**config.mk**
```make
export PLATFORM = asap7
export DESIGN_NAME = program_loader
export DESIGN_NICKNAME = d
export VERILOG_FILES = /design/src/rtl/program_loader.sv
export SDC_FILE = /design/constraint.sdc
export NUM_CORES = 1
export LEC_CHECK = 0
export BUFFER_PORTS_ARGS = -buffer_cell BUFx2_ASAP7_75t_R
export CAP_MARGIN = 30
export CORE_ASPECT_RATIO = 0.9
export CORE_MARGIN = 2.5
export CORE_UTILIZATION = 57
export CORNER = WC
export CTS_CLUSTER_DIAMETER = 5
export CTS_CLUSTER_SIZE = 10
export DETAILED_ROUTE_END_ITERATION = 10
export PLACE_DENSITY = 0.8
export SLEW_MARGIN = 25
export SYNTH_ARGS = -nofsm -noshare
export SYNTH_HDL_FRONTEND = slang
export SYNTH_SLANG_ARGS = --single-unit
```
**constraint.sdc**
```tcl
# times in ps, capacitances in fF
create_clock -name clk -period 720 [get_ports clk]
set_input_delay 72 -clock clk [delete_from_list [all_inputs] [get_ports clk]]
set_output_delay 72 -clock clk [all_outputs]
set_load 2 [all_outputs]
```
**src/rtl/program_loader.sv**
```systemverilog
// Boot-time loader: assembles big-endian 32-bit words from a byte stream into instruction memory.
// Optional macro PROGRAM_LOADER_CHECKSUM_EN adds a trailing XOR checksum byte to each frame.
module program_loader #(
  parameter int          ADDRESS_WIDTH  = 8,
  parameter logic [7:0]  START_BYTE     = 8'hA5,
  parameter int          TIMEOUT_CYCLES = 1000000
) (
  input  logic                     clk,
  input  logic                     reset,
  input  logic                     byteValid,
  input  logic [7:0]               byteData,
  output logic                     byteReady,
  output logic                     imemWrite,
  output logic [ADDRESS_WIDTH-1:0] imemAddress,
  output logic [31:0]              imemData,
  output logic                     cpuReset,
  output logic                     loading,
  output logic                     done,
  output logic                     error
);

  localparam int TW = $clog2(TIMEOUT_CYCLES + 1);
  localparam logic [TW-1:0] TIMEOUT_LAST = TW'(TIMEOUT_CYCLES - 1);

  typedef enum logic [2:0] {
`ifdef PROGRAM_LOADER_CHECKSUM_EN
    CHECK,
`endif
    IDLE,
    COUNT,
    LOAD,
    WRITE,
    DONE
  } state_t;

  state_t        state, stateNext;
  logic [1:0]    byteIndex;
  logic [8:0]    remaining;
  logic [TW-1:0] timeoutCount;
  logic          accept, timerOn, timeoutHit, lastWord;
`ifdef PROGRAM_LOADER_CHECKSUM_EN
  logic [7:0]    checksum;
`endif

  always_comb begin
    byteReady  = (state != WRITE);
    imemWrite  = (state == WRITE);
    accept     = byteValid && byteReady;
    timerOn    = (state == COUNT) || (state == LOAD);
`ifdef PROGRAM_LOADER_CHECKSUM_EN
    timerOn    = timerOn || (state == CHECK);
`endif
    timeoutHit = timerOn && !accept && (timeoutCount == TIMEOUT_LAST);
    lastWord   = (remaining == 9'd1);
    stateNext  = state;
    case (state)
      IDLE, DONE: if (accept && byteData == START_BYTE) stateNext = COUNT;
      COUNT:      if (accept) stateNext = LOAD;
      LOAD:       if (accept && byteIndex == 2'd3) stateNext = WRITE;
      WRITE: begin
        if (!lastWord) stateNext = LOAD;
`ifdef PROGRAM_LOADER_CHECKSUM_EN
        else           stateNext = CHECK;
`else
        else           stateNext = DONE;
`endif
      end
`ifdef PROGRAM_LOADER_CHECKSUM_EN
      CHECK:      if (accept) stateNext = (byteData == checksum) ? DONE : IDLE;
`endif
      default:    stateNext = IDLE;
    endcase
    // A byte arriving on the expiry cycle wins over the timeout.
    if (timeoutHit) stateNext = IDLE;
  end

  always_ff @(posedge clk or negedge reset) begin
    if (!reset) state <= IDLE;
    else        state <= stateNext;
  end

  always_ff @(posedge clk or negedge reset) begin
    if (!reset) begin
      imemAddress  <= '0;
      imemData     <= '0;
      cpuReset     <= 1'b1;
      loading      <= 1'b0;
      done         <= 1'b0;
      error        <= 1'b0;
      byteIndex    <= '0;
      remaining    <= '0;
      timeoutCount <= '0;
`ifdef PROGRAM_LOADER_CHECKSUM_EN
      checksum     <= '0;
`endif
    end else begin
      if (!timerOn || accept || timeoutHit) timeoutCount <= '0;
      else                                  timeoutCount <= timeoutCount + TW'(1);
      case (state)
        IDLE, DONE: begin
          if (accept && byteData == START_BYTE) begin
            cpuReset    <= 1'b1;
            loading     <= 1'b1;
            done        <= 1'b0;
            error       <= 1'b0;
            imemAddress <= '0;
            byteIndex   <= '0;
`ifdef PROGRAM_LOADER_CHECKSUM_EN
            checksum    <= '0;
`endif
          end
        end
        COUNT: begin
          if (accept) begin
            remaining <= (byteData == 8'd0) ? 9'd256 : {1'b0, byteData};
`ifdef PROGRAM_LOADER_CHECKSUM_EN
            checksum  <= checksum ^ byteData;
`endif
          end
        end
        LOAD: begin
          if (accept) begin
            imemData  <= {imemData[23:0], byteData};
            byteIndex <= byteIndex + 2'd1;
`ifdef PROGRAM_LOADER_CHECKSUM_EN
            checksum  <= checksum ^ byteData;
`endif
          end
        end
        WRITE: begin
          imemAddress <= imemAddress + ADDRESS_WIDTH'(1);
          remaining   <= remaining - 9'd1;
`ifndef PROGRAM_LOADER_CHECKSUM_EN
          if (lastWord) begin
            done     <= 1'b1;
            cpuReset <= 1'b0;
            loading  <= 1'b0;
          end
`endif
        end
`ifdef PROGRAM_LOADER_CHECKSUM_EN
        CHECK: begin
          if (accept) begin
            loading <= 1'b0;
            if (byteData == checksum) begin
              done     <= 1'b1;
              cpuReset <= 1'b0;
            end else begin
              error    <= 1'b1;
            end
          end
        end
`endif
        default: ;
      endcase
      if (timeoutHit) begin
        error   <= 1'b1;
        loading <= 1'b0;
      end
    end
  end

endmodule

```
## Word level (Yosys, flattened, before mapping)

Cells that the tools add are included.

| word-level totals | value |
|---|---|
| bits in registers | 78 |
| bits in latches | 0 |
| memory bits (writable) | 0 |
| ROM bits | 0 |
| input bits | 11 |
| output and inout port bits | 46 |
| word-level logic and storage cells | 82 |
| memories kept | 0 |

| cells by class | value |
|---|---|
| add/sub/neg operators | 4 |
| multiply operators | 0 |
| divide/modulo/power cells | 0 |
| order comparisons | 0 |
| equal/unequal tests | 17 |
| shift operators | 0 |
| mux-type cells | 24 |
| bitwise operators | 0 |
| reduce and logical (&&, ||, !) cells | 27 |

Operators with widths:

| kind | count |
|---|---|
| $add 20x1->20 const B | 1 |
| $eq 20x20->1 const B | 1 |
| $mux 20 | 1 |
| $mux 9 | 2 |
| $pmux 9 s2 | 1 |
| $pmux 8 s2 | 1 |
| $mux 3 | 5 |
| $pmux 3 s4 | 1 |
| $reduce_and 3->1 | 4 |
| $reduce_bool 2->1 | 5 |
| $eq 9x1->1 const B | 1 |
| $sub 9x1->9 const B | 1 |
| $add 8x1->8 const B | 1 |
| $eq 8x8->1 const B | 1 |
| $logic_not 8->1 | 1 |
| $mux 8 | 1 |
| $reduce_and 2->1 | 4 |
| $mux 1 | 7 |
| $eq 3x2->1 const B | 2 |
| $ne 2x2->1 const B | 3 |
| $ne 3x2->1 const B | 2 |
| $ne 3x3->1 const B | 2 |
| $logic_and 1x1->1 | 5 |
| $mux 2 | 2 |
| 13 further kinds | 17 |

## Depth between registers and ports, before layout

Gate-level depths: netlist of the first run.

| logic depth | value |
|---|---|
| word-level depth | 7 |
| gate-level depth with buffers | 7 |
| depth with buffers taken out | 6 |

## Worst setup path before layout of the first run

No wires, ideal clock.

| timing path | value |
|---|---|
| kind | reg-to-reg |
| start point | register timeoutCount[1] |
| end point | register timeoutCount[17] |
| setup time | 33.2 ps |
| arrival time | 445.4 ps |
| data required time | 686.8 ps |
| path slack | 241.4 ps |
| stages on the path, launching flop included | 7 |
| buffers on the path | 1 |
| clock period less this slack | 478.6 ps |
| path through | DFFASRHQNx1 -> OR5x1 -> BUFx6f -> OR4x2 -> OR3x1 -> XOR2x2 -> AND2x4 |

| between the ends | value |
|---|---|
| longest elaborated chain between the ends | 4 |
| elaborated cells on any way between the ends | 5 |
| those cells by class | 1 x add/sub; 1 x eq/ne; 1 x mux; 2 x reduce/logical |

RTL lines:

| element | line | text |
|---|---|---|
| start, declared | 39 | `logic [TW-1:0] timeoutCount;` |
| start signal, assigned | 98 | `else timeoutCount <= timeoutCount + TW'(1);` |
| parallel branches: the longest is 3 deep, another holds $add 20x1->20 | n/a |  |
| $mux 20 * | 97 | `if (!timerOn \|\| accept \|\| timeoutHit) timeoutCount <= '0;` |

Mark *: on every way between the ends.
A chain may end at the register's enable or synchronous reset.

## Worst setup path after layout of the first run

| timing path | value |
|---|---|
| start point | register state[1] |
| end point | register imemData[12] |

| between the ends | value |
|---|---|
| longest elaborated chain between the ends | 3 |
| elaborated cells on any way between the ends | 4 |
| those cells by class | 2 x eq/ne; 2 x reduce/logical |

RTL lines:

| element | line | text |
|---|---|---|
| start, declared | 36 | `state_t state, stateNext;` |
| start signal, assigned | 79 | `else state <= stateNext;` |
| $ne 3x2->1 | 46 | `byteReady = (state != WRITE);` |
| $logic_and 1x1->1 | 48 | `accept = byteValid && byteReady;` |
| $reduce_and 2->1 (no source line) * | n/a |  |
| end signal, assigned | 123 | `imemData <= {imemData[23:0], byteData};` |
| end, declared | 15 | `output logic [31:0] imemData,` |

Mark *: on every way between the ends. The rest lies on a longest branch, timed or not.

==> results of run 1 <==
## cell families after synthesis
| kind of cell | Yosys count |
|---|---|
| buffers and inverters | 85 |
| AND/OR/NAND/NOR | 132 |
| AO/OA/AOI/OAI | 96 |
| other | 1 |
| XOR/XNOR | 8 |
| flip-flops | 78 |
## layout make-up
| type | instances | share of cell area [%] |
|---|---|---|
| clock buffers | 10 | 1.23 |
| clock inverters | 6 | 0.823 |
| inverters | 65 | 4.22 |
| multi-input cells | 236 | 35.0 |
| flip-flops and latches | 78 | 43.9 |
| well taps | 68 | 2.94 |
| tie cells | 78 | 5.07 |
| repair buffers | 61 | 6.76 |
## worst max-delay path: stages (launching register included)
cell and delay [ps]:
DFFASRHQNx1_ASAP7_75t_R 158, INVx1_ASAP7_75t_R 66, AND3x1_ASAP7_75t_R 98, AND2x2_ASAP7_75t_R 109
BUFx6f_ASAP7_75t_R 76, OA21x2_ASAP7_75t_R 45
## how the worst max path moves through the flow
stage,from,to,slack (ps)
after global placement,state[1],imemData[29],169
after detailed placement,state[1],imemData[27],159
after global routing,state[1],imemWrite,113
after floorplan,timeoutCount[1],timeoutCount[17],241
final,state[1],imemData[12],133
after CTS,state[1],imemWrite,140
## Yosys cell counts, types with 7 or more instances
| library cell | count | area share (%) |
|---|---|---|
| OAI21x1_ASAP7_75t_R | 14 | 2.8 |
| OR3x1_ASAP7_75t_R | 12 | 1.8 |
| AND4x1_ASAP7_75t_R | 7 | 1.2 |
| NAND2x1_ASAP7_75t_R | 40 | 6.1 |
| AND2x2_ASAP7_75t_R | 10 | 1.5 |
| OA21x2_ASAP7_75t_R | 31 | 5.5 |
| BUFx2_ASAP7_75t_R | 17 | 2.2 |
| AO21x1_ASAP7_75t_R | 34 | 5.2 |
| DFFASRHQNx1_ASAP7_75t_R | 78 | 51 |
| AND3x1_ASAP7_75t_R | 27 | 4.1 |
| INVx1_ASAP7_75t_R | 65 | 4.9 |
## power by group through the flow
| stage | combinational, mW | clock [mW] | sequential, mW |
|---|---|---|---|
| floorplan | 0.152 | 0 | 0.158 |
| global placement | 0.186 | 0 | 0.163 |
| detailed placement | 0.188 | 0 | 0.164 |
| CTS | 0.189 | 0.0547 | 0.161 |
| global route | 0.198 | 0.0577 | 0.164 |
| finish | 0.188 | 0.0540 | 0.162 |
## layer usage
layer	part of all wire, %	GRT usage, %	routed length [µm]	vias up
M2	36	12.6	391	2199
M4	11	1.96	120	62
M5	4.4	1.81	48	0
M3	49	11.5	540	269
M1	-	-	-	1506
M6	0	0	0	0
M7	0	0	0	-
## per-stage QoR
stage | instance area, µm² | cells | total power, mW | hold WS, ps
after floorplan | 61.0 | 477 | 0.310 | 29.2
after global placement | 65.8 | 584 | 0.349 | 83.3
after detailed placement | 65.8 | 584 | 0.352 | 85.8
after CTS | 67.3 | 601 | 0.405 | 3.70
after global routing | 67.3 | 602 | 0.420 | 0.439
final | 67.3 | 602 | 0.403 | 1.91
## flip-flops by register name (all words and copies together) (netlist names)
register and flops:
state 3, byteIndex 2, cpuReset 1, timeoutCount 20, remaining 9, imemAddress 8
imemData 32, done 1, error 1, loading 1
==> impl_summary.txt, run 1 <==
----------------------------------------------------
[Setup path]
  Worst endpoint required time ... between 700 and 800 ps
  Type of the worst setup path ... reg2reg
  Reg-to-Reg Start ... state[1]
  Setup slack on the worst flop-to-flop path ... between 100 and 150 ps
  Reg-to-reg endpoint ... imemData[12]
  Endpoint type of the worst setup path ... register
  Startpoint types ... register
  Depth of the most critical reg-to-reg path ... 5
  Worst-path fanout max ... 28
  Critical path data arrival time ... 658 ps

[Clocking]
  Number of instances resized during post-cts repair ... 0
  Post CTS Setup Buffer Count ... 0
  Root buf cell ... BUFx2_ASAP7_75t_R
  H-tree level count ... 3
  Clock latency of the later-clocked register in the worst-skew pair ... 98 ps
  Hold Buf Count CTS ... 1
  Clock Path Buffers ... 2
  Sinks on the clock net ... a little under 80
  TritonCTS clock tree ... built
  Clock edge transition at the registers on the reported setup and hold paths ... between 60 and 70 ps
  TritonCTS Buffers ... 9

[Synthesis]
  Distinct cell type count after synthesis ... 31
  Most used flip-flop cell after synthesis ... DFFASRHQNx1_ASAP7_75t_R
  Complex-gate fraction of the synthesized area ... 17.3%
  Post-synthesis xor/xnor area fraction ... under 10%
  Number of warnings reported in the yosys synthesis log ... 1
  Asr flop ratio synth ... 100%
  Fraction of the mapped netlist area in simple logic gates ... between 20% and 30%
  Cells after Synth ... 400
  Arithmetic-cell share of the synthesized area counting full adders, half adders and majority gates ... 0%
  Post-synthesis average cell area ... approximately 0.14 µm²
  Dominant combinational cell family by area after synthesis ... simple AND/OR/NAND/NOR gates
  Syn Std Cell Area ... 57.6 µm²
  Flip-flop and latch count after synthesis ... 78
  Sequential cell area fraction in the yosys report ... between 50 and 60%

[Final layout]
  Multi-input gate area ... 23.6 µm²
  Utilization of the core after routing ... a little over two thirds
  Fill count ... 522
  Layout cell share with drive strength beyond 1 ... around a quarter
  Net count of the finished layout ... 540
  Commonest cells after routing, fill and taps aside ... DFFASRHQNx1_ASAP7_75t_R (78), TIEHIx1_ASAP7_75t_R (78), BUFx2_ASAP7_75t_R (67), INVx1_ASAP7_75t_R (65), NAND2x1_ASAP7_75t_R (40)
  Growth of design area from synthesis to finish ... 16.9%
  Number of antenna cells inserted ... 0
  Total area of sequential cells ... 29.6 µm²

[Routing]
  Drc violations ... 0
  First-pass DRT Iterations ... 4
  Antenna viol nets, final ... 0
  Vias after detailed routing ... about 4000
  Violation count after the first detailed-routing iteration ... 134
  Via density per instance ... around 6.7
  Post-detailed-route wirelength per cell ... about 1.8 µm
  Post-detailed-routing wire length ... ~1.1 mm

[STA]
  Maximum frequency from static timing analysis ... 1.70 GHz
  Setup ws final ... around 130 ps
  Period utilization ... between 80 and 90%
  Crit path time final ... about 590 ps
  Final setup violating endpoints ... 0
  Number of hold violations in the final report ... 0
  Setup repair after global routing missed its margin ... false
  Count of pins over their slew limit ... 0
  Post-Route Skew ... around 10 ps
  Aggregate negative setup slack ... 0 ps
  Worst slew slack as a fraction of its limit ... 36.0%
  Worst Max-Slew Pin Slew ... about 200 ps

[Power and ir drop]
  Sw power ... roughly 0.16 mW
  Net Sw Frac ... between 40 and 50%
  Relative contribution of combinational cells to total power ... between 40% and 50%
  VDD IR max ... between 0.003 and 0.004 V
  Leakage power ... 618 nW
  Clock power frac ... between 10% and 20%
  Sequential share of power ... about two fifths
  Power per cell area ... roughly 6000 nW/µm²
  Internal power consumption ... 0.239 mW

[Placement]
  GP Congestion ... between 0.6 and 0.7
  Number of port buffers ... 56
  Sum of net half-perimeters after detailed placement ... 825 µm
  Post-placement setup slack ... 159 ps

[Global routing]
  Largest net degree at the start of global routing ... between 40 and 50
  GR Overflow Total ... 0
  Wire length of the first global-routing pass ... approximately 1.7 mm
  Vias in the first global route ... between 3000 and 4000
  Total GRT Usage ... under 10%

[Die]
  Count of pins on the block boundary ... 57
  Die area ... 227 µm²
  Width of the die ... ~16 µm
  Number of cell rows ... 34
  Std-Cell Core Area ... a little under 100 µm²
  Die Ht ... about 15 µm
  Initial core utilization ... between 50% and 60%

[Run]
  Number of maximum-capacitance violations ... 0

[Outcome]
  Status ... complete, no violations

[Worst hold path]
  Hold crit path type ... in2async

----------------------------------------------------
(Power assumes the default switching activity.)
==> inputs of run 2 (changes only) <==
==> constraint.sdc (replaced) <==
# times in ps, capacitances in fF
create_clock -name clk -period 610 [get_ports clk]
set_input_delay 61 -clock clk [delete_from_list [all_inputs] [get_ports clk]]
set_output_delay 61 -clock clk [all_outputs]
set_load 2 [all_outputs]
==> run 2 against run 1 <==
Net effect: setup slack worse by 83 ps; register-to-register slack worse by 42 ps; critical path depth down 1; design area up 1.8%; flip-flop and latch count unchanged; routed wire length up 4.1%; count of clock-buffer cells in the layout unchanged; non-clock buffer count up 10; clock skew up 0.36 ps; first-iteration DRC count up 9.7%; critical path type is now reg2out; largest power group unchanged; highest routed layer unchanged.
==> impl_summary.txt, run 2 (synthesis gave the netlist of run 1 again) <==
----------------------------------------------------
[Outcome]
  Status ... complete, no violations

[Die]
  Std-Cell Core Area ... 96.7 µm² (unchanged)
  Width of the die ... 15.6 µm (unchanged)
  Die area ... 227 µm² (unchanged)
  Number of cell rows ... 34 (unchanged)
  Count of pins on the block boundary ... 57 (unchanged)
  Die Ht ... 14.5 µm (unchanged)
  Initial core utilization ... 59.6% (unchanged)

[Clocking]
  Sinks on the clock net ... 78 (unchanged)
  Clock edge transition at the registers on the reported setup and hold paths ... 67 ps (+5 ps)
  TritonCTS Buffers ... 9 (unchanged)
  Clock Path Buffers ... 2 (unchanged)
  H-tree level count ... 3 (unchanged)
  Root buf cell ... BUFx2_ASAP7_75t_R
  TritonCTS clock tree ... built
  Clock latency of the later-clocked register in the worst-skew pair ... 103 ps (+5 ps)

[Setup path]
  Setup slack on the worst flop-to-flop path ... 91 ps (-42 ps)
  Critical path data arrival time ... 499 ps (-159 ps)
  Depth of the most critical reg-to-reg path ... 6 (+1)
  Worst endpoint required time ... 549 ps (-242 ps)
  Reg-to-reg endpoint ... timeoutCount[18]
  Critical path destination ... imemWrite
  Type of the worst setup path ... reg2out
  Endpoint type of the worst setup path ... output port
  Startpoint types ... register
  Worst setup path startpoint ... state[0]
  Highest cell delay on the worst timing path ... 142 ps (-15 ps)
  Total stage count of the critical path ... 4 (-1)
  Reg-to-Reg Start ... state[1]
  Slowest cell on crit path ... DFFASRHQNx1_ASAP7_75t_R
  Cells along the critical path ... INVx1 -> AND3x1 -> BUFx2 -> BUFx2
  Buffer and inverter count on the worst path ... 3 (+1)
  Worst-path fanout max ... 17 (-39%)
  Cell mode on critical path ... BUFx2_ASAP7_75t_R
  CP top delay family ... buffers and inverters

[STA]
  Period utilization ... between 90% and 100%
  Count of pins over their slew limit ... 0 (unchanged)
  Worst Max-Slew Pin Slew ... 222 ps (+16.8 ps)
  Setup ws final ... 50.1 ps (-83.2 ps)
  Crit path time final ... between 500 and 600 ps
  Setup repair after global routing missed its margin ... false
  Worst slew slack as a fraction of its limit ... 30.8% (-5.2 points)
  Final setup violating endpoints ... 0 (unchanged)
  Aggregate negative setup slack ... 0 ps (unchanged)
  Number of hold violations in the final report ... 0 (unchanged)
  Maximum frequency from static timing analysis ... between 1.5 and 2 GHz
  Post-Route Skew ... 10.8 ps (+0.364 ps)

[Routing]
  Wire length on M4 ... 142 µm (+18%)
  Post-detailed-routing wire length ... 1.15 mm (+4.1%)
  Top Layer Used ... M5
  Via density per instance ... 6.74 (+0.56%)
  Vias after detailed routing ... 4126 (+2.2%)
  Violation count after the first detailed-routing iteration ... 147 (+9.7%)
  First-pass DRT Iterations ... 4 (unchanged)
  Post-detailed-route wirelength per cell ... 1.87 µm (+2.4%)
  M2 WL ... 400 µm (+2.3%)
  Antenna viol nets, final ... 0 (unchanged)
  Drc violations ... 0 (unchanged)
  Length of routed M3 wiring ... 560 µm (+3.7%)

[Final layout]
  Commonest cells after routing, fill and taps aside ... DFFASRHQNx1_ASAP7_75t_R (78), TIEHIx1_ASAP7_75t_R (78), BUFx2_ASAP7_75t_R (77), INVx1_ASAP7_75t_R (65), NAND2x1_ASAP7_75t_R (40)
  Multi-input gate area ... 23.6 µm² (unchanged)
  Utilization of the core after routing ... 70.9% (+1.3 points)
  Number of antenna cells inserted ... 0 (unchanged)
  Largest reg by FF count ... imemData
  Fill count ... 517 (-0.96%)
  Growth of design area from synthesis to finish ... 19.0%
  Flip-flop count of the largest register after layout ... 32 (unchanged)
  Net count of the finished layout ... 550 (+1.9%)
  Layout cell share with drive strength beyond 1 ... 27.9% (+1.3 points)
  Total area of sequential cells ... 29.6 µm² (unchanged)
  Largest registers ... imemData (32), timeoutCount (20), remaining (9)

[Power and ir drop]
  Power per cell area ... 7040 nW/µm² (+18%)
  VDD IR max ... 0.00366 V (+13%)
  Leakage power ... 630 nW (+1.9%)

[Global routing]
  GR Overflow Total ... 0 (unchanged)
  Largest net degree at the start of global routing ... 49 (+6.5%)
  Total GRT Usage ... 6.02% (+0.28 points)
  Vias in the first global route ... 3698 (+2.1%)
  Wire length of the first global-routing pass ... 1.81 mm (+3.7%)

[Placement]
  Sum of net half-perimeters after detailed placement ... 839 µm (+1.7%)
  Post-placement setup slack ... 106 ps (-53.0 ps)
  Number of port buffers ... 56 (unchanged)
  GP Congestion ... 0.596 (-0.82%)

[Worst hold path]
  Hold crit path type ... in2reg
  Hold-critical path depth ... 3

[Run]
  Number of maximum-capacitance violations ... 0 (unchanged)

----------------------------------------------------
run 2: changes by cell type in the layout (fill, tap and decap cells not counted), sizes merged:
cell	change
BUF	+10
CKINVDC	+2
INV	-2
run 2: tightest hold or removal path, stage by stage:
cell and delay (ps):
BUFx2_ASAP7_75t_R 31, AND3x1_ASAP7_75t_R 27, AO21x1_ASAP7_75t_R 26
run 2: worst min-delay path by stage:
| stage | slack [ps] | from | endpoint |
|---|---|---|---|
| floorplan | 18 | reset | cpuReset |
| global placement | 84 | cpuReset | cpuReset |
| detailed placement | 86 | cpuReset | cpuReset |
| CTS | 2 | byteData[1] | imemData[1] |
| global route | 1 | byteData[7] | imemData[7] |
| finish | 8 | byteData[7] | imemData[7] |
run 2: routing by layer:
layer,track usage (%),vias up
M2,13.2,2220
M4,2.73,53
M3,11.9,327
M6,0,0
M1,-,1526
M7,0,-
M5,1.55,0
run 2: cell type report:
cell class                 instances  area share, %
inverter                          65           4.15
sequential                        78           43.1
tie                               78           4.98
tap                               68           2.89
timing repair buffer              71           7.66
multi-input combinational        236           34.4
clock buffer                      10           1.26
clock inverter                     6           1.51
run 2: power breakdown:
group / switching [mW] / leakage, nW / internal [mW]
sequential: 0.0314 / 177 / 0.158
combinational: 0.119 / 429 / 0.106
clock: 0.0459 / 23.2 / 0.0227
run 2: through the flow:
stage	hold slack (ps)	power [mW]	area [µm²]	cells
3_3_place_gp	84.1	0.412	65.8	585
4_1_cts	2.42	0.485	68.3	609
2_1_floorplan	18.2	0.366	61.0	477
6_report	7.55	0.483	68.5	612
3_5_place_dp	86.1	0.417	65.8	585
5_1_grt	1.35	0.504	68.5	612
run 2: what timing repair did:
item	in CTS	in global routing
setup buffers	0	1
hold endpoints to repair	33	2
endpoints found under the setup margin	0	2
gates resized for setup	0	0
hold buffers	8	2
